Note: the PDK is modified. The flow below ran on IHP SG13G2 with a modified .lib file, in which the cells' delays, pin capacitances and power were randomly rescaled. The results are therefore not those of the original IHP SG13G2. The other PDK files (.lef, .gds, wire RC) are unchanged.

<file path="src/rtl/mux_arbiter.sv">
// rtl/mux_arbiter.sv - two-requester arbiter owning the select of a shared output mux
module mux_arbiter #(
  parameter int WIDTH    = 3,
  parameter int MAX_HOLD = 4
) (
  input  logic             clk,
  input  logic             rst_n,
  input  logic             req1,
  input  logic             req2,
  input  logic [WIDTH-1:0] in1,
  input  logic [WIDTH-1:0] in2,
  output logic             gnt1,
  output logic             gnt2,
  output logic [WIDTH-1:0] out1,
  output logic             out_valid
);

  typedef enum logic [1:0] {IDLE = 2'd0, G1 = 2'd1, G2 = 2'd2} state_t;

  localparam logic [3:0] HOLD_LIMIT = 4'(MAX_HOLD);

  state_t     state, state_nxt;
  logic [3:0] hold_cnt, hold_cnt_nxt;
  logic       last2, last2_nxt;   // 1: requester 2 was granted most recently

  always_ff @(posedge clk or negedge rst_n) begin
    if (!rst_n) begin
      state    <= IDLE;
      hold_cnt <= 4'd0;
      last2    <= 1'b1;
    end else begin
      state    <= state_nxt;
      hold_cnt <= hold_cnt_nxt;
      last2    <= last2_nxt;
    end
  end

  always_comb begin
    state_nxt = state;
    unique case (state)
      IDLE: begin
        if (req1 && req2)  state_nxt = last2 ? G1 : G2;
        else if (req1)     state_nxt = G1;
        else if (req2)     state_nxt = G2;
      end
      G1: begin
        if (!req1)         state_nxt = req2 ? G2 : IDLE;
        else if (req2 && hold_cnt >= HOLD_LIMIT) state_nxt = G2;
      end
      G2: begin
        if (!req2)         state_nxt = req1 ? G1 : IDLE;
        else if (req1 && hold_cnt >= HOLD_LIMIT) state_nxt = G1;
      end
      default:             state_nxt = IDLE;
    endcase
  end

  // Counter restarts at 1 on any grant entry, saturates while the grant persists.
  always_comb begin
    hold_cnt_nxt = 4'd0;
    last2_nxt    = last2;
    if (state_nxt != IDLE) begin
      if (state_nxt != state) begin
        hold_cnt_nxt = 4'd1;
        last2_nxt    = (state_nxt == G2);
      end else if (hold_cnt < HOLD_LIMIT) begin
        hold_cnt_nxt = hold_cnt + 4'd1;
      end else begin
        hold_cnt_nxt = hold_cnt;
      end
    end
  end

  always_comb begin
    gnt1      = (state == G1);
    gnt2      = (state == G2);
    out_valid = gnt1 | gnt2;
    out1      = '0;
    if (gnt1)      out1 = in1;
    else if (gnt2) out1 = in2;
  end

endmodule

</file>
<file path="config.mk">
export PLATFORM = ihp-sg13g2
export DESIGN_NAME = mux_arbiter
export DESIGN_NICKNAME = d
export VERILOG_FILES = /design/src/rtl/mux_arbiter.sv
export SDC_FILE = /design/constraint.sdc
export NUM_CORES = 1
export LEC_CHECK = 0
export BUFFER_PORTS_ARGS = -buffer_cell sg13g2_buf_4
export CAP_MARGIN = 20
export CORE_AREA = 18 18 81 84
export CTS_BUF_LIST = sg13g2_buf_16
export DETAILED_ROUTE_END_ITERATION = 8
export DIE_AREA = 0 0 99 102
export GPL_TIMING_DRIVEN = 0
export HOLD_SLACK_MARGIN = 0.03
export LIB_FILES = /design/modified/sg13g2_stdcell_typ_1p20V_25C.lib
export PLACE_DENSITY = 0.41
export SETUP_SLACK_MARGIN = 0.02
export SYNTH_ARGS = -nofsm -noshare
export SYNTH_HDL_FRONTEND = slang
export SYNTH_SLANG_ARGS = --single-unit
</file>
<file path="constraint.sdc">
create_clock -name clk -period 1.18 [get_ports clk]
set_clock_uncertainty 0.1 [all_clocks]
set_input_delay 0.354 -clock clk [delete_from_list [all_inputs] [get_ports clk]]
set_output_delay 0.354 -clock clk [all_outputs]
set_load 0.02 [all_outputs]
</file>
<file path="ihp-sg13g2_excerpts/config.mk">
# From ihp-sg13g2/config.mk (excerpt)
# The design's config.mk overrides what is set with ?=.
export DONT_USE_CELLS += \
sg13g2_lgcp_1 \
sg13g2_sighold \
sg13g2_slgcp_1 \
sg13g2_dfrbp_2
export CORE_MARGIN ?= 17.5
export PLACE_DENSITY ?= 0.65
export MIN_ROUTING_LAYER    ?= Metal2
export MAX_ROUTING_LAYER    ?= Metal5
</file>
<file path="ihp-sg13g2_excerpts/tech.lef">
# From ihp-sg13g2/lef/sg13g2_tech.lef (excerpt)
LAYER Metal1
  TYPE ROUTING ;
  DIRECTION HORIZONTAL ;
  PITCH 0.42 ;
  WIDTH 0.16 ;
END Metal1
LAYER Metal2
  TYPE ROUTING ;
  DIRECTION VERTICAL ;
  PITCH 0.48 ;
  WIDTH 0.20 ;
END Metal2
LAYER Metal3
  TYPE ROUTING ;
  DIRECTION HORIZONTAL ;
  PITCH 0.42 ;
  WIDTH 0.20 ;
END Metal3
LAYER Metal4
  TYPE ROUTING ;
  DIRECTION VERTICAL ;
  PITCH 0.48 ;
  WIDTH 0.20 ;
END Metal4
LAYER Metal5
  TYPE ROUTING ;
  DIRECTION HORIZONTAL ;
  PITCH 0.42 ;
  WIDTH 0.20 ;
END Metal5
# From ihp-sg13g2/lef/sg13g2_stdcell.lef (excerpt)
SITE CoreSite
  CLASS CORE ;
  SIZE 0.48 BY 3.78 ;
END CoreSite
</file>
<file path="ihp-sg13g2_excerpts/setRC.tcl">
# From ihp-sg13g2/setRC.tcl (excerpt)
# Resistance in kohm and capacitance in pF, per um of wire. Final timing uses extracted values instead.
set_layer_rc -layer Metal2 -resistance 2.53519E-03 -capacitance 1.69121E-04
set_layer_rc -layer Metal3 -resistance 1.54329E-03 -capacitance 1.82832E-04
set_layer_rc -layer Metal4 -resistance 6.31424E-04 -capacitance 1.66454E-04
set_layer_rc -layer Metal5 -resistance 6.84051E-04 -capacitance 8.57431E-05
set_wire_rc -signal -resistance 2.07259E-03 -capacitance 1.73072E-04
set_wire_rc -clock -resistance 2.48603E-03 -capacitance 1.44812E-04
</file>
<file path="ihp-sg13g2_excerpts/modified/cells.lib">
/* Modified .lib (not the original IHP SG13G2 values) */
/* An excerpt, not the whole library; the values are the modified ones that the flow read. Cells:
   for some kinds of gate, the type with the most total area after synthesis of run 1. Some cells of
   the worst setup path after layout of run 1 are included. Some of that path's arcs have their
   delay table, with only the index points near the path's slews and loads. Further tables are
   examples, with their first few index points only. Other cells, attributes and tables are omitted.
   */
/* /design/modified/sg13g2_stdcell_typ_1p20V_25C.lib (modified) */
library (sg13g2_stdcell_typ_1p20V_25C) {
  delay_model : table_lookup;
  capacitive_load_unit (1,pf);
  leakage_power_unit : "1pW";
  time_unit : "1ns";
  voltage_unit : "1V";
  nom_voltage : 1.2;
  power_lut_template (POWER_7x7ds1) {
    variable_1 : input_transition_time;
    variable_2 : total_output_net_capacitance;
  }
  lu_table_template (TIMING_DELAY_7x7ds1) {
    variable_1 : input_net_transition;
    variable_2 : total_output_net_capacitance;
  }
  power_lut_template (passive_POWER_7x1ds1) {
    variable_1 : input_transition_time;
  }
  cell (sg13g2_a22oi_1) {
    area : 10.8486;
    cell_leakage_power : 104.149;
    pin (Y) {
      direction : "output";
      function : "!((A1*A2)+(B1*B2))";
      timing () {
        related_pin : "A1";
        timing_sense : negative_unate;
        timing_type : combinational;
        cell_rise (TIMING_DELAY_7x7ds1) {
          index_1 ("0.0186, 0.0966, 0.174");
          index_2 ("0.001, 0.0234, 0.039");
          values ( \
            "0.0686756, 0.235648, 0.350191", \
            "0.104176, 0.277947, 0.392963", \
            "0.125286, 0.313155, 0.4292" \
          );
        }
      }
      internal_power () {
        related_pin : "B2";
        rise_power (POWER_7x7ds1) {
          index_1 ("0.0186, 0.0966, 0.174");
          index_2 ("0.001, 0.0234, 0.039");
          values ( \
            "0.00408461, 0.00447031, 0.00445169", \
            "0.00366661, 0.00411339, 0.00420876", \
            "0.00374934, 0.00408275, 0.00406928" \
          );
        }
      }
    }
    pin (A1) {
      direction : "input";
      capacitance : 0.00273118;
    }
    pin (A2) {
      direction : "input";
      capacitance : 0.00272421;
    }
    pin (B1) {
      direction : "input";
      capacitance : 0.00267333;
    }
    pin (B2) {
      direction : "input";
      capacitance : 0.00265354;
    }
  }
  cell (sg13g2_and3_1) {
    area : 12.7008;
    cell_leakage_power : 124.663;
    pin (X) {
      direction : "output";
      function : "(A*B*C)";
      timing () {
        related_pin : "A";
        timing_sense : positive_unate;
        timing_type : combinational;
        cell_rise (TIMING_DELAY_7x7ds1) {
          index_1 ("0.0186, 0.0966");
          index_2 ("0.001, 0.0234");
          values ( \
            "0.0899004, 0.165508", \
            "0.1217, 0.197818" \
          );
        }
      }
    }
    pin (A) {
      direction : "input";
      capacitance : 0.00218072;
    }
    pin (B) {
      direction : "input";
      capacitance : 0.00216239;
    }
    pin (C) {
      direction : "input";
      capacitance : 0.00216933;
    }
  }
  cell (sg13g2_buf_1) {
    area : 7.2576;
    pin (X) {
      direction : "output";
      function : "A";
      timing () {
        related_pin : "A";
        timing_sense : positive_unate;
        timing_type : combinational;
        cell_rise (TIMING_DELAY_7x7ds1) {
          index_1 ("0.174, 0.3294, 0.6408");
          index_2 ("0.001, 0.0234");
          values ( \
            "0.173326, 0.285201", \
            "0.221956, 0.338516", \
            "0.287334, 0.415843" \
          );
        }
      }
    }
    pin (A) {
      direction : "input";
      capacitance : 0.00224076;
    }
  }
  cell (sg13g2_buf_8) {
    area : 23.5872;
    cell_leakage_power : 491.81;
    pin (X) {
      direction : "output";
      function : "A";
    }
    pin (A) {
      direction : "input";
      capacitance : 0.00848012;
    }
  }
  cell (sg13g2_dfrbpq_1) {
    area : 48.9888;
    cell_leakage_power : 321.625;
    pin (Q) {
      direction : "output";
      function : "IQ";
    }
    pin (CLK) {
      direction : "input";
      capacitance : 0.00329592;
      internal_power () {
        rise_power (passive_POWER_7x1ds1) {
          index_1 ("0.0186, 0.0966");
          values ( \
            "0.0127038, 0.0122596" \
          );
        }
      }
    }
    pin (D) {
      direction : "input";
      capacitance : 0.00168935;
    }
    pin (RESET_B) {
      direction : "input";
      capacitance : 0.00605313;
    }
    ff (IQ,IQN) {
      clear : "RESET_B'";
      clocked_on : "CLK";
      next_state : "D";
    }
  }
  cell (sg13g2_dfrbpq_2) {
    area : 50.8032;
    pin (Q) {
      direction : "output";
      function : "IQ";
      timing () {
        related_pin : "CLK";
        timing_sense : non_unate;
        timing_type : rising_edge;
        cell_rise (TIMING_DELAY_7x7ds1) {
          index_1 ("0.0186, 0.0966, 0.174");
          index_2 ("0.001, 0.0468, 0.078");
          values ( \
            "0.165804, 0.236853, 0.279976", \
            "0.202978, 0.274017, 0.317108", \
            "0.228408, 0.299431, 0.342482" \
          );
        }
      }
    }
    pin (CLK) {
      direction : "input";
      capacitance : 0.00330708;
    }
    pin (D) {
      direction : "input";
      capacitance : 0.0016937;
    }
    pin (RESET_B) {
      direction : "input";
      capacitance : 0.00610556;
    }
    ff (IQ,IQN) {
      clear : "RESET_B'";
      clocked_on : "CLK";
      next_state : "D";
    }
  }
  cell (sg13g2_inv_1) {
    area : 5.4432;
    cell_leakage_power : 70.5636;
    pin (Y) {
      direction : "output";
      function : "!(A)";
    }
    pin (A) {
      direction : "input";
      capacitance : 0.00326889;
    }
  }
  cell (sg13g2_inv_8) {
    area : 18.144;
    pin (Y) {
      direction : "output";
      function : "!(A)";
      timing () {
        related_pin : "A";
        timing_sense : negative_unate;
        timing_type : combinational;
        cell_fall (TIMING_DELAY_7x7ds1) {
          index_1 ("0.0186, 0.0966, 0.174, 0.3294");
          index_2 ("0.001, 0.1872");
          values ( \
            "0.0199214, 0.090393", \
            "0.038856, 0.147358", \
            "0.0483996, 0.18979", \
            "0.0602769, 0.253265" \
          );
        }
      }
    }
    pin (A) {
      direction : "input";
      capacitance : 0.0255938;
    }
  }
  cell (sg13g2_nand2_1) {
    area : 7.2576;
    cell_leakage_power : 44.6851;
    pin (Y) {
      direction : "output";
      function : "!(A*B)";
      timing () {
        related_pin : "A";
        timing_sense : negative_unate;
        timing_type : combinational;
        cell_rise (TIMING_DELAY_7x7ds1) {
          index_1 ("0.0186, 0.0966");
          index_2 ("0.001, 0.0234");
          values ( \
            "0.0236267, 0.0903347", \
            "0.0454538, 0.134694" \
          );
        }
      }
    }
    pin (A) {
      direction : "input";
      capacitance : 0.00251076;
    }
    pin (B) {
      direction : "input";
      capacitance : 0.00259096;
    }
  }
  cell (sg13g2_nor2_2) {
    area : 10.8864;
    cell_leakage_power : 132.689;
    pin (Y) {
      direction : "output";
      function : "!(A+B)";
      timing () {
        related_pin : "B";
        timing_sense : negative_unate;
        timing_type : combinational;
        cell_rise (TIMING_DELAY_7x7ds1) {
          index_1 ("0.0186, 0.0966");
          index_2 ("0.001, 0.0234");
          values ( \
            "0.0521823, 0.166853", \
            "0.0866626, 0.223847" \
          );
        }
      }
    }
    pin (A) {
      direction : "input";
      capacitance : 0.00638365;
    }
    pin (B) {
      direction : "input";
      capacitance : 0.00616475;
    }
  }
  cell (sg13g2_o21ai_1) {
    area : 9.072;
    cell_leakage_power : 98.7792;
    pin (Y) {
      direction : "output";
      function : "!((A1+A2)*B1)";
      timing () {
        related_pin : "A1";
        timing_sense : negative_unate;
        timing_type : combinational;
        cell_rise (TIMING_DELAY_7x7ds1) {
          index_1 ("0.0186, 0.0966");
          index_2 ("0.001, 0.0234, 0.039");
          values ( \
            "0.0735256, 0.24599, 0.364082", \
            "0.104883, 0.281635, 0.400039" \
          );
        }
      }
      internal_power () {
        related_pin : "B1";
        rise_power (POWER_7x7ds1) {
          index_1 ("0.0186, 0.0966");
          index_2 ("0.001, 0.0234");
          values ( \
            "0.00286539, 0.00373432", \
            "0.0026059, 0.00333497" \
          );
        }
      }
    }
    pin (A1) {
      direction : "input";
      capacitance : 0.00377614;
    }
    pin (A2) {
      direction : "input";
      capacitance : 0.00374147;
    }
    pin (B1) {
      direction : "input";
      capacitance : 0.00359479;
    }
  }
  cell (sg13g2_or2_2) {
    area : 10.8864;
    cell_leakage_power : 151.307;
    pin (X) {
      direction : "output";
      function : "(A+B)";
      timing () {
        related_pin : "A";
        timing_sense : positive_unate;
        timing_type : combinational;
        cell_rise (TIMING_DELAY_7x7ds1) {
          index_1 ("0.0186, 0.0966");
          index_2 ("0.001, 0.0468");
          values ( \
            "0.0739009, 0.153388", \
            "0.120015, 0.200355" \
          );
        }
      }
    }
    pin (A) {
      direction : "input";
      capacitance : 0.00284906;
    }
    pin (B) {
      direction : "input";
      capacitance : 0.00264901;
    }
  }
  cell (sg13g2_xor2_1) {
    area : 14.5152;
    cell_leakage_power : 103.498;
    pin (X) {
      direction : "output";
      function : "(A^B)";
      timing () {
        related_pin : "A";
        timing_sense : non_unate;
        timing_type : combinational;
        cell_rise (TIMING_DELAY_7x7ds1) {
          index_1 ("0.0186, 0.0966, 0.174");
          index_2 ("0.001, 0.0234, 0.039");
          values ( \
            "0.0951364, 0.308881, 0.455273", \
            "0.14149, 0.362503, 0.509372", \
            "0.169857, 0.407641, 0.555739" \
          );
        }
      }
    }
    pin (A) {
      direction : "input";
      capacitance : 0.00517074;
    }
    pin (B) {
      direction : "input";
      capacitance : 0.00462205;
    }
  }
}
</file>
# results with the modified .lib
# Word-level counts from Yosys, hierarchy flattened
# Cells that the tools add are included.
dict set report word_totals {
  reg_bits 7
  input_bits 10
  out_inout_bits 6
  elab_cells 34
}
dict set report op_classes {
  n_addsub 1
  magnitude_cmp 2
  eq_ne 5
  mux 16
  n_bitwise 1
  reduce_logical 6
}
# cell count
set ops {}
lappend ops {{2-to-1 mux 2 bit} 9}
lappend ops {{2-to-1 mux 4 bit} 3}
lappend ops {{2-to-1 mux 3 bit} 2}
lappend ops {{case mux 2 bit (3 select lines)} 1}
lappend ops {{adder 4 x 1 -> 4 bit, second input constant} 1}
lappend ops {{== test 2 bit, second input constant} 2}
lappend ops {{greater-or-equal comparator 4 x 3 -> 1 bit, second input constant} 1}
lappend ops {{less-than comparator 4 x 3 -> 1 bit, second input constant} 1}
lappend ops {{logical AND 1 bit} 3}
lappend ops {{!= test 3 x 1 -> 1 bit, second input constant} 1}
lappend ops {{== test 2 x 1 -> 1 bit, second input constant} 1}
lappend ops {{zero test 2 bit} 1}
lappend ops {{!= test 2 bit} 1}
lappend ops {{AND reduction 2 bit} 1}
lappend ops {{nonzero test 2 bit} 1}
lappend ops {{2-to-1 mux 1 bit} 1}
lappend ops {{bitwise OR 1 bit} 1}

# Depth between registers and ports, before layout
# Gate-level depths: netlist of run 1.
dict set report depth {
  ltp_word 8
  mapped_depth 5
  depth_no_buf 4
}

# Least setup slack after synthesis of run 1
# No wires, ideal clock.
dict set report synth_path {
  kind {reg-to-output}
  start {reg state[1]}
  end {out out1[0]}
  arrival_ns 0.886
  required_time_ns 0.726
  slack_ns -0.160
  stages_incl_launch_ff 6
  path_buffers 1
  cell_sequence {dfrbpq_1 > buf_8 > inv_4 > nor2_2 > a22oi_1 > inv_1}
}
dict set report synth_between {
  elab_chain_len 3
  elab_cells_between_ends 4
  cone_classes {eq/ne: 2; mux: 2}
}
# element line
set synth_lines {}
lappend synth_lines {{start: declaration} 22} ;# state_t state, state_nxt;
lappend synth_lines {{start signal: assignment} 32} ;# state <= state_nxt;
lappend synth_lines {{== test 2 bit} 76} ;# gnt2 = (state == G2);
lappend synth_lines {{net gnt2} 13} ;# output logic gnt2,
lappend synth_lines {{2-to-1 mux 3 bit} 80} ;# else if (gnt2) out1 = in2;
lappend synth_lines {{2-to-1 mux 3 bit} 79} ;# if (gnt1) out1 = in1;
lappend synth_lines {{end: declaration} 14} ;# output logic [WIDTH-1:0] out1,
# The timed path passes the listed nets, and every way through them passes these cells.

# Final worst setup path of run 1
dict set report layout_path {
  start {reg state[1]}
  end {out gnt2}
}
dict set report layout_between {
  elab_chain_len 1
}
# element line
set layout_lines {}
lappend layout_lines {{== test 2 bit} 76}
lappend layout_lines {{end: declaration} 13}
# Every way passes these cells.

# The excerpt's cells in the synthesized netlist of run 1
# lib_cell count area_um2
set synth_cells_by_type {}
lappend synth_cells_by_type {dfrbpq_1 7 342.9}
lappend synth_cells_by_type {a22oi_1 5 54.2}
lappend synth_cells_by_type {o21ai_1 5 45.4}
lappend synth_cells_by_type {nor2_2 4 43.5}
lappend synth_cells_by_type {nand2_1 5 36.3}
lappend synth_cells_by_type {inv_1 6 32.7}
lappend synth_cells_by_type {buf_8 1 23.6}
lappend synth_cells_by_type {xor2_1 1 14.5}
lappend synth_cells_by_type {and3_1 1 12.7}
lappend synth_cells_by_type {or2_2 1 10.9}
lappend synth_cells_by_type {{other types (13)} 21 210.5}
lappend synth_cells_by_type {total 57 827.2}

# Cell delays on the worst setup path of the routed design of run 1
# Loads are pin plus wire capacitance. Wire resistance can move a delay away from a plain table lookup.
dict set report layout_path_start {
  kind {reg-to-output}
  launch_clk_at_ns 0.2063
}
# lib_cell arc edges input_wire_delay_ns in_slew_ns fanout load_cap_pF arc_delay_ns out_arrival_ns
set layout_arcs {}
lappend layout_arcs {dfrbpq_2 {CLK to Q} {rise to rise} 0.0000 0.0323 4 0.0496 0.2467 0.4530}
lappend layout_arcs {inv_8 {A to Y} {rise to fall} 0.0010 0.1068 2 0.0097 0.0454 0.4994}
lappend layout_arcs {nor2_2 {B to Y} {fall to rise} 0.0001 0.0301 5 0.0222 0.1689 0.6684}
lappend layout_arcs {buf_1 {A to X} {rise to rise} 0.0003 0.1819 1 0.0126 0.2338 0.9026}
lappend layout_arcs {buf_8 {A to X} {rise to rise} 0.0002 0.1053 1 0.0257 0.1774 1.0801}
dict set report layout_capture {
  arrival_ns 1.0806
  required_time_ns 0.7260
  slack_ns -0.3546
}

# results with the modified .lib
==> impl_metrics.py, run 1 <==
metrics = {
    "sta": {
        "finalSetupViolCount": 6,
        "worst_pin_slew_ns": 0.308,
        "drv_fanout": 0,
        "rsz0062_at_grt": "true",
        "min_period_over_period_pct": 130,
        "fmax_mhz": 652,
        "hold_viol": 0,
        "post-route-min-period_ns": 1.53,
        "fin_ws_ns": -0.355,
        "slew_headroom_pct": 87.7,
        "drv_slew": 0,
    },
    "critical_path": {
        "worst_r2r_endpoint": "hold_cnt[1]$_DFFE_PN0P_",
        "end_kind": "output port",
        "cp_max_fo": 5,
        "critPathLaunchType": "flip-flop",
        "r2r_slack_ns": 0.01,
        "cp.arrival_ns": 1.08,
        "reg2regPathDepth": 5,
        "timing.rr.start": "state[0]$_DFF_PN0_",
        "crit_type": "reg -> out",
        "worstPathRequired_ns": 0.73,
    },
    "run": {
        "drv_cap": 0,
    },
    "yosys": {
        "ys_types": 23,
        "ys_warn_count": 1,
        "syn_area_um2": 827,
        "syn_nets": 67,
        "ys_ff_latch": 7,
        "syn-instance-count": 57,
        "syn_area_per_cell_um2": 14.5,
        "seq_area_frac_synth_pct": 41.5,
    },
    "floorplan": {
        "die_x_um": 99,
        "initial_core_util_pct": 20.6,
        "dieArea_um2": 10100,
        "die_h_um": 102,
        "num_rows": 17,
        "io_pins": 16,
        "taps": 0,
        "core_um2": 4010,
    },
    "pwr": {
        "swShare_pct": 17.1,
        "p_leak_nw": 131,
        "pwr-share-clk_pct": 45.2,
        "switchingPower_uw": 236,
        "combinationalPowerShare_pct": 22.5,
        "pwr-share-seq_pct": 32.4,
        "irDropWorstVdd_v": 0.00181,
        "p_int_mw": 1.15,
        "power.density_nw_per_um2": 1050,
    },
    "outcome": {
        "violations": "negative setup slack",
        "status": "finished, violations left",
    },
    "place": {
        "hpwl_mm": 1.50,
        "finalWeightedCongestion": 0.537,
        "post-place-ws_ns": -0.655,
        "port_buffers": 15,
        "dpl.cell_count": 73,
    },
    "route": {
        "post_drt_wl_per_cell_um": 24.0,
        "vias": 467,
        "drc": 0,
        "first_pass_iters": 3,
        "drtIter0Drc": 16,
        "vias_per_cell": 5.77,
        "wl_mm": 1.94,
        "ant_nets": 0,
    },
    "global_routing": {
        "overflow": 0,
        "grt_pass1_vias": 519,
        "grt_pass1_wl_mm": 3.30,
        "antenna_found_initial": 0,
        "grt_max_degree": 9,
        "grtUsageTotal_pct": 2.94,
    },
    "cts": {
        "cts_root_buf": "buf_16",
        "cts_buffers": 3,
        "path_clk_slew_ns": 0.03,
        "cts_max_level": 1,
        "clockBufferDepth": 2,
        "cts_tree": "built",
        "clock_latency_ns": 0.21,
        "clock_sinks": 7,
    },
    "finish": {
        "final_net_count": 92,
        "fillerInstances": 270,
        "post_layout_nonfiller_instances": 81,
        "final_cell_mix": "buf_4 (9), buf_8 (7)",
        "area_growth_syn_to_layout_pct": 58.6,
        "layout_commonest_cell": "buf_4",
        "drive_gt1_share_pct": 44.4,
        "postLayoutCoreUtil_pct": 32.7,
        "diodes": 0,
    },
    "worst_hold_path": {
        "min_from": "hold_cnt[1]$_DFFE_PN0P_",
        "min_to": "hold_cnt[2]$_DFFE_PN0P_",
        "hold_depth": 2,
        "hold_path_class": "reg -> reg",
    },
}
==> cells by family (layout without fill, tap and decap cells) <==
family,count (synthesis),after routing,share of synthesized area (%)
AOI/OAI and AO/OA,16,16,19.9
xor gates and xnor gates,1,1,1.75
buffers and inverters,9,33,8.99
DFF,7,7,41.5
and+or+nand+nor,24,24,27.9
==> worst max-delay path, stage by stage (launching register included) <==
cell and delay, ns:
dfrbpq_2 0.25, inv_8 0.05, nor2_2 0.17, buf_1 0.23, buf_8 0.18
==> repair_timing <==
item,CTS,global route
endpoints found under the hold margin,0,0
pin swaps,8,6
cloned,0,0
resized for setup,11,7
endpoints found under the setup margin,13,13
setup buffers,4,3
hold buffers,0,0
==> worst max-delay path by stage <==
stage,end,from,cells after the start
after floorplan,out1[0],state[1]$_DFF_PN0_,5
after global placement,out1[1],state[1]$_DFF_PN0_,6
after detailed placement,out1[0],state[1]$_DFF_PN0_,7
final,gnt2,state[1]$_DFF_PN0_,4
after global routing,out1[2],state[1]$_DFF_PN0_,5
after CTS,out1[0],state[1]$_DFF_PN0_,6
==> cells in the mapped netlist <==
master,n,area [um^2]
and3_1,1,12.7
nor2b_1,1,9.07
or2_2,1,10.9
buf_8,1,23.6
o21ai_1,5,45.4
nand2b_1,1,9.07
or2_1,1,9.07
nor2_1,4,29.0
nor4_1,2,21.8
a221oi_1,1,14.5
a21oi_2,1,14.5
xor2_1,1,14.5
nor3_1,2,18.1
inv_4,1,10.9
inv_2,1,7.26
nor4_2,1,21.8
a22oi_1,5,54.2
a21oi_1,4,36.3
dfrbpq_1,7,343
nand3_1,1,9.07
inv_1,6,32.7
nand2_1,5,36.3
nor2_2,4,43.5
==> stage by stage <==
step                      total power [mW]  cell area, um^2  hold slack (ns)  setup TNS (ns)
after global routing                  1.42             1310            0.260           -2.69
after global placement               0.693             1060            0.225           -1.36
final                                 1.38             1310            0.235           -1.97
after CTS                             1.38             1300            0.238           -2.39
after floorplan                      0.588              842            0.205          -0.400
after detailed placement             0.696             1070            0.224           -5.11
==> final cells by class <==
| type | count | area [um^2] | share of cell area [%] |
|---|---|---|---|
| timing repair buffer | 21 | 336 | 25.6 |
| inverter | 8 | 67.1 | 5.12 |
| multi-input combinational | 41 | 421 | 32.1 |
| sequential | 7 | 347 | 26.4 |
| clock buffer | 3 | 136 | 10.4 |
| clock inverter | 1 | 5.44 | 0.415 |
==> registers in the layout, summed over array words and instances (netlist names) <==
signal / cells
hold_cnt: 4
state: 2
last2: 1
==> routing by layer <==
| metal | part of all wire [%] | up-vias | track usage, % | wire length (um) |
|---|---|---|---|---|
| Metal1 | - | 253 | - | - |
| Metal2 | 51 | 212 | 7.24 | 985 |
| Metal3 | 49 | 2 | 4.76 | 952 |
| Metal4 | 0.10 | 0 | 0 | 2 |
| Metal5 | 0 | - | 0 | 0 |
==> power groups by stage <==
stage | Clock, mW | Combinational [mW] | Sequential (mW)
2_1_floorplan | 0 | 0.149 | 0.439
3_3_place_gp | 0 | 0.246 | 0.446
3_5_place_dp | 0 | 0.252 | 0.445
4_1_cts | 0.628 | 0.309 | 0.446
5_1_grt | 0.640 | 0.330 | 0.453
6_report | 0.625 | 0.310 | 0.448
Power figures use the tool's default switching activity.
==> run 2: changes to the inputs <==
Settings changed: MAX_ROUTING_LAYER set to Metal4.
# results with the modified .lib
==> run 2 against run 1 <==
Effect of this change:
- the run still ends with negative setup slack unresolved
- first-iteration DRC count decreased by 13%
- sequential cell count unchanged
- clock power about the same
- sequential power hardly changed
- highest routed layer is now Metal3
==> impl_metrics.py, run 2 (synthesis gave the netlist of run 1 again) <==
metrics = {
    "cts": {
        "ctsHoldBuffers": 0,
        "clockBufferDepth": 2,
        "cts_tree": "built",
        "cts_root_buf": "buf_16",
        "clock_sinks": 7,
        "cts_buffers": 3,
        "path_clk_slew_ns": 0.03,
        "cts_max_level": 1,
        "clock_latency_ns": 0.21,
    },
    "place": {
        "port_buffers": 15,
        "dpl.cell_count": 73,
        "finalWeightedCongestion": 0.670,
        "post-place-ws_ns": -0.655,
        "hpwl_mm": 1.50,
    },
    "pwr": {
        "combinationalPowerShare_pct": 22.4,
        "power.density_nw_per_um2": 1050,
        "irDropWorstVdd_v": 0.00180,
        "pwr-share-seq_pct": 32.3,
        "pwr-share-clk_pct": 45.2,
        "switchingPower_uw": 236,
        "swShare_pct": 17.1,
        "p_leak_nw": 131,
        "p_int_mw": 1.15,
    },
    "critical_path": {
        "timing.rr.start": "state[0]$_DFF_PN0_",
        "crit_chain": "inv_8, nor2_2, buf_1, buf_8",
        "end_kind": "output port",
        "worstPathRequired_ns": 0.73,
        "worst_path_max_delay_cell": "dfrbpq_2",
        "cp.arrival_ns": 1.07,
        "path_buf_inv": 3,
        "slowest_delay_ns": 0.25,
        "r2r_slack_ns": 0,
        "cp_max_fo": 5,
        "crit_type": "reg -> out",
        "critPathLaunchType": "flip-flop",
        "crit_family": "buffers and inverters",
        "reg2regPathDepth": 5,
        "worst_r2r_endpoint": "hold_cnt[1]$_DFFE_PN0P_",
    },
    "global_routing": {
        "overflow": 0,
        "grt_max_degree": 9,
        "grtUsageTotal_pct": 4.07,
        "grt_pass1_wl_mm": 3.31,
        "grt_pass1_vias": 524,
        "antenna_found_initial": 0,
    },
    "sta": {
        "drv_fanout": 0,
        "finalSetupViolCount": 6,
        "slew_headroom_pct": 87.8,
        "fin_ws_ns": -0.349,
        "rsz0062_at_grt": "true",
        "final.setup.tns_ns": -1.98,
        "hold_viol": 0,
        "worst_pin_slew_ns": 0.305,
        "post-route-min-period_ns": 1.53,
        "drv_slew": 0,
        "fmax_mhz": 654,
        "min_period_over_period_pct": 130,
    },
    "outcome": {
        "violations": "negative setup slack",
        "status": "finished, violations left",
    },
    "worst_hold_path": {
        "hold_depth": 2,
        "min_to": "hold_cnt[2]$_DFFE_PN0P_",
        "min_from": "hold_cnt[1]$_DFFE_PN0P_",
        "hold_path_class": "reg -> reg",
    },
    "route": {
        "first_pass_iters": 3,
        "wl_mm": 1.94,
        "post_drt_wl_per_cell_um": 24.0,
        "ant_nets": 0,
        "vias_per_cell": 5.63,
        "vias": 456,
        "drc": 0,
        "drtIter0Drc": 14,
    },
    "floorplan": {
        "die_x_um": 99,
        "num_rows": 17,
        "taps": 0,
        "dieArea_um2": 10100,
        "io_pins": 16,
        "initial_core_util_pct": 20.6,
        "core_um2": 4010,
        "die_h_um": 102,
    },
    "finish": {
        "final_cell_mix": "buf_4 (9), buf_8 (7)",
        "drive_gt1_share_pct": 44.4,
        "diodes": 0,
        "final_net_count": 92,
        "layout_commonest_cell": "buf_4",
        "top_regs": "hold_cnt x4, state x2, last2 x1",
        "fillerInstances": 270,
        "post_layout_nonfiller_instances": 81,
        "largest_reg_flops": 4,
        "top_register": "hold_cnt",
        "area_growth_syn_to_layout_pct": 58.6,
    },
    "run": {
        "drv_cap": 0,
    },
}
==> run 2: worst max path at each step <==
| stage | start | endpoint | slack (ns) | cells past startpoint |
|---|---|---|---|---|
| 2_1_floorplan | state[1]$_DFF_PN0_ | out1[0] | -0.12 | 5 |
| 3_3_place_gp | state[1]$_DFF_PN0_ | out1[1] | -0.23 | 6 |
| 3_5_place_dp | state[1]$_DFF_PN0_ | out1[0] | -0.66 | 7 |
| 4_1_cts | state[1]$_DFF_PN0_ | out1[0] | -0.42 | 6 |
| 5_1_grt | state[1]$_DFF_PN0_ | out1[2] | -0.45 | 5 |
| 6_report | state[1]$_DFF_PN0_ | gnt2 | -0.35 | 4 |
==> run 2: repair_timing <==
action,4_1_cts,5_1_grt
setup buffers,4,3
resized for setup,11,7
pin swaps,8,6
setup endpoints to repair,13,13
==> run 2: per-layer routing <==
metal | up-vias | wire [um] | GRT usage [%]
Metal4 | 0 | 0 | 0
Metal2 | 203 | 983 | 7.29
Metal1 | 253 | - | -
Metal5 | - | 0 | -
Metal3 | 0 | 958 | 4.76
==> run 2: per-stage QoR <==
stage          hold WS, ns  total power, mW  util [%]  instance area, um^2
3_3_place_gp         0.225            0.693      26.4                 1060
3_5_place_dp         0.224            0.696      26.6                 1070
2_1_floorplan        0.205            0.588         -                  842
6_report             0.234             1.38      32.7                 1310
4_1_cts              0.238             1.38      32.5                 1300
5_1_grt              0.261             1.42      32.7                 1310
==> run 2: area by class of cell <==
class / instances / area [um^2] / share of cell area (%)
Clock buffer: 3 / 136 / 10.4
Timing Repair Buffer: 21 / 336 / 25.6
Clock inverter: 1 / 5.44 / 0.415
Multi-Input combinational cell: 41 / 421 / 32.1
Inverter: 8 / 67.1 / 5.12
Sequential cell: 7 / 347 / 26.4
==> run 2: power by group through the flow <==
stage | registers, mW | logic, mW | clock network (mW)
5_1_grt | 0.453 | 0.330 | 0.639
6_report | 0.447 | 0.310 | 0.626
2_1_floorplan | 0.439 | 0.149 | 0
3_3_place_gp | 0.446 | 0.246 | 0
3_5_place_dp | 0.445 | 0.252 | 0
4_1_cts | 0.446 | 0.309 | 0.628
==> run 2: tightest hold or removal path: cells and delay by family, from the launching register on <==
| kind | cells | cell delay, ns |
|---|---|---|
| flip-flops | 1 | 0.18 |
| AO/OA/AOI/OAI | 1 | 0.07 |
| AND/OR/NAND/NOR | 1 | 0.04 |
==> run 3: changes to the inputs <==
==> constraint.sdc (replaced) <==
create_clock -name clk -period 1.18 [get_ports clk]
set_clock_uncertainty 0.1 [all_clocks]
set_input_delay 0.177 -clock clk [delete_from_list [all_inputs] [get_ports clk]]
set_output_delay 0.177 -clock clk [all_outputs]
set_load 0.02 [all_outputs]
# results with the modified .lib
==> run 3 against run 2 <==
Effect of this change:
- the flow still finishes with violations (negative setup slack)
- utilization is 0.45 points lower
- critical path depth up 1
- register-to-register slack worse by 0.04 ns
- sequential cell count stayed put
- combinational power down 3%
- critical endpoint is now out1[0]
- maximum frequency grew 16%
- worst hold slack worse by 0.12 ns
- die area is the same
- via count grew 2.9%
- count of clock-buffer cells in the layout unchanged
- sequential share of layout area is 0.37 points higher
==> impl_metrics.py, run 3 (synthesis gave the netlist of run 1 again) <==
metrics = {
    "outcome": {
        "status": "finished, violations left",
        "violations": "negative setup slack",
    },
    "floorplan": {
        "die_x_um": 99,
        "core_um2": 4010,
        "dieArea_um2": 10100,
        "io_pins": 16,
        "taps": 0,
        "initial_core_util_pct": 20.6,
        "die_h_um": 102,
        "num_rows": 17,
    },
    "pwr": {
        "p_leak_nw": 134,
        "swShare_pct": 17.4,
        "p_int_mw": 1.14,
        "combinationalPowerShare_pct": 21.9,
        "switchingPower_uw": 239,
        "power.density_nw_per_um2": 1060,
        "irDropWorstVdd_v": 0.00284,
        "pwr-share-seq_pct": 32.4,
        "pwr-share-clk_pct": 45.8,
    },
    "cts": {
        "cts_root_buf": "buf_16",
        "cts_buffers": 3,
        "path_clk_slew_ns": 0.03,
        "cts_tree": "built",
        "clock_sinks": 7,
        "clockBufferDepth": 2,
        "clock_latency_ns": 0.21,
        "cts_max_level": 1,
    },
    "critical_path": {
        "startpoint": "state[1]$_DFF_PN0_",
        "worst_r2r_endpoint": "hold_cnt[1]$_DFFE_PN0P_",
        "worst_path_max_delay_cell": "dfrbpq_2",
        "endpoint": "out1[0]",
        "cp.arrival_ns": 1.04,
        "critPathLaunchType": "flip-flop",
        "end_kind": "output port",
        "crit_chain": "inv_8, nor2_2, a22oi_1, inv_1, buf_8",
        "crit_type": "reg -> out",
        "cp_max_fo": 5,
        "r2r_slack_ns": -0.04,
        "slowest_delay_ns": 0.24,
        "reg2regPathDepth": 6,
        "timing.rr.start": "state[1]$_DFF_PN0_",
        "worstPathRequired_ns": 0.90,
    },
    "finish": {
        "top_register": "hold_cnt",
        "area_growth_syn_to_layout_pct": 56.4,
        "final_net_count": 94,
        "diodes": 0,
        "drive_gt1_share_pct": 37.3,
        "largest_reg_flops": 4,
        "layout_commonest_cell": "buf_4",
        "fillerInstances": 262,
        "final_cell_mix": "buf_4 (9), buf_1 (7), inv_1 (6), buf_8 (6)",
        "top_regs": "hold_cnt x4, state x2, last2 x1",
    },
    "route": {
        "vias_per_cell": 5.65,
        "drc": 0,
        "wl_mm": 1.97,
        "post_drt_wl_per_cell_um": 23.8,
        "ant_nets": 0,
        "drtIter0Drc": 30,
        "first_pass_iters": 4,
        "vias": 469,
    },
    "sta": {
        "fin_ws_ns": -0.133,
        "worst_pin_slew_ns": 0.225,
        "post-route-min-period_ns": 1.31,
        "fmax_mhz": 762,
        "final.setup.tns_ns": -0.769,
        "finalSetupViolCount": 9,
        "drv_slew": 0,
        "drv_fanout": 0,
        "slew_headroom_pct": 91.0,
        "rsz0062_at_grt": "true",
        "hold_viol": 0,
        "min_period_over_period_pct": 111,
    },
    "place": {
        "port_buffers": 15,
        "post-place-ws_ns": -0.434,
        "hpwl_mm": 1.43,
        "finalWeightedCongestion": 0.697,
    },
    "global_routing": {
        "overflow": 0,
        "grt_pass1_wl_mm": 3.19,
        "grt_pass1_vias": 500,
        "antenna_found_initial": 0,
        "grt_max_degree": 9,
        "grtUsageTotal_pct": 4.06,
    },
    "worst_hold_path": {
        "hold_path_class": "in -> reg",
    },
    "run": {
        "drv_cap": 0,
    },
}
==> run 3: timing repair <==
action	4_1_cts	5_1_grt
resized for setup	13	2
hold buffers	0	0
pin swaps	4	7
cloned	0	0
setup buffers	5	3
endpoints found under the setup margin	12	13
==> run 3: how the worst min path moves through the flow <==
stage | start | to | slack (ns) | cells after the start
floorplan | rst_n | hold_cnt[0]$_DFFE_PN0P_ | 0.17 | 0
global placement | hold_cnt[1]$_DFFE_PN0P_ | hold_cnt[2]$_DFFE_PN0P_ | 0.23 | 2
detailed placement | hold_cnt[1]$_DFFE_PN0P_ | hold_cnt[2]$_DFFE_PN0P_ | 0.23 | 2
CTS | req2 | state[1]$_DFF_PN0_ | 0.10 | 2
global route | req2 | state[1]$_DFF_PN0_ | 0.11 | 2
finish | req2 | state[1]$_DFF_PN0_ | 0.12 | 2
==> run 3: metal layers <==
metal	global-route usage [%]	part of all wire (%)	vias up	routed length (um)
Metal1	-	-	254	-
Metal2	7.10	53	211	1040
Metal3	4.87	46	4	914
Metal4	0	0.91	0	18
Metal5	-	0	-	0
==> run 3: through the flow <==
stage,hold slack (ns),utilization (%),instances,cell area [um^2],power [mW]
after CTS,0.101,32.6,81,1310,1.38
final,0.115,32.3,83,1290,1.37
after global placement,0.227,26.1,72,1050,0.681
after global routing,0.114,32.3,83,1290,1.42
after detailed placement,0.227,26.2,73,1050,0.684
after floorplan,0.168,-,57,827,0.579
==> run 3: cell type report <==
| type | count | area, um^2 | share of cell area [%] |
|---|---|---|---|
| clock inverters | 1 | 5.44 | 0.421 |
| inverters | 8 | 63.5 | 4.91 |
| flip-flops and latches | 7 | 347 | 26.8 |
| repair buffers | 23 | 332 | 25.7 |
| multi-input cells | 41 | 410 | 31.7 |
| clock buffers | 3 | 136 | 10.5 |
==> run 3: critical path, delay by kind of cell (launching register included) <==
family	cells	cell delay [ns]
buf+inv	3	0.28
compound gates	1	0.14
flops	1	0.24
simple gates	1	0.16
==> run 3: power by group through the flow <==
stage               clock, mW  combinational (mW)  sequential [mW]
finish                  0.629               0.300            0.445
global route            0.646               0.320            0.449
CTS                     0.628               0.314            0.441
detailed placement          0               0.241            0.443
global placement            0               0.237            0.443
floorplan                   0               0.141            0.437
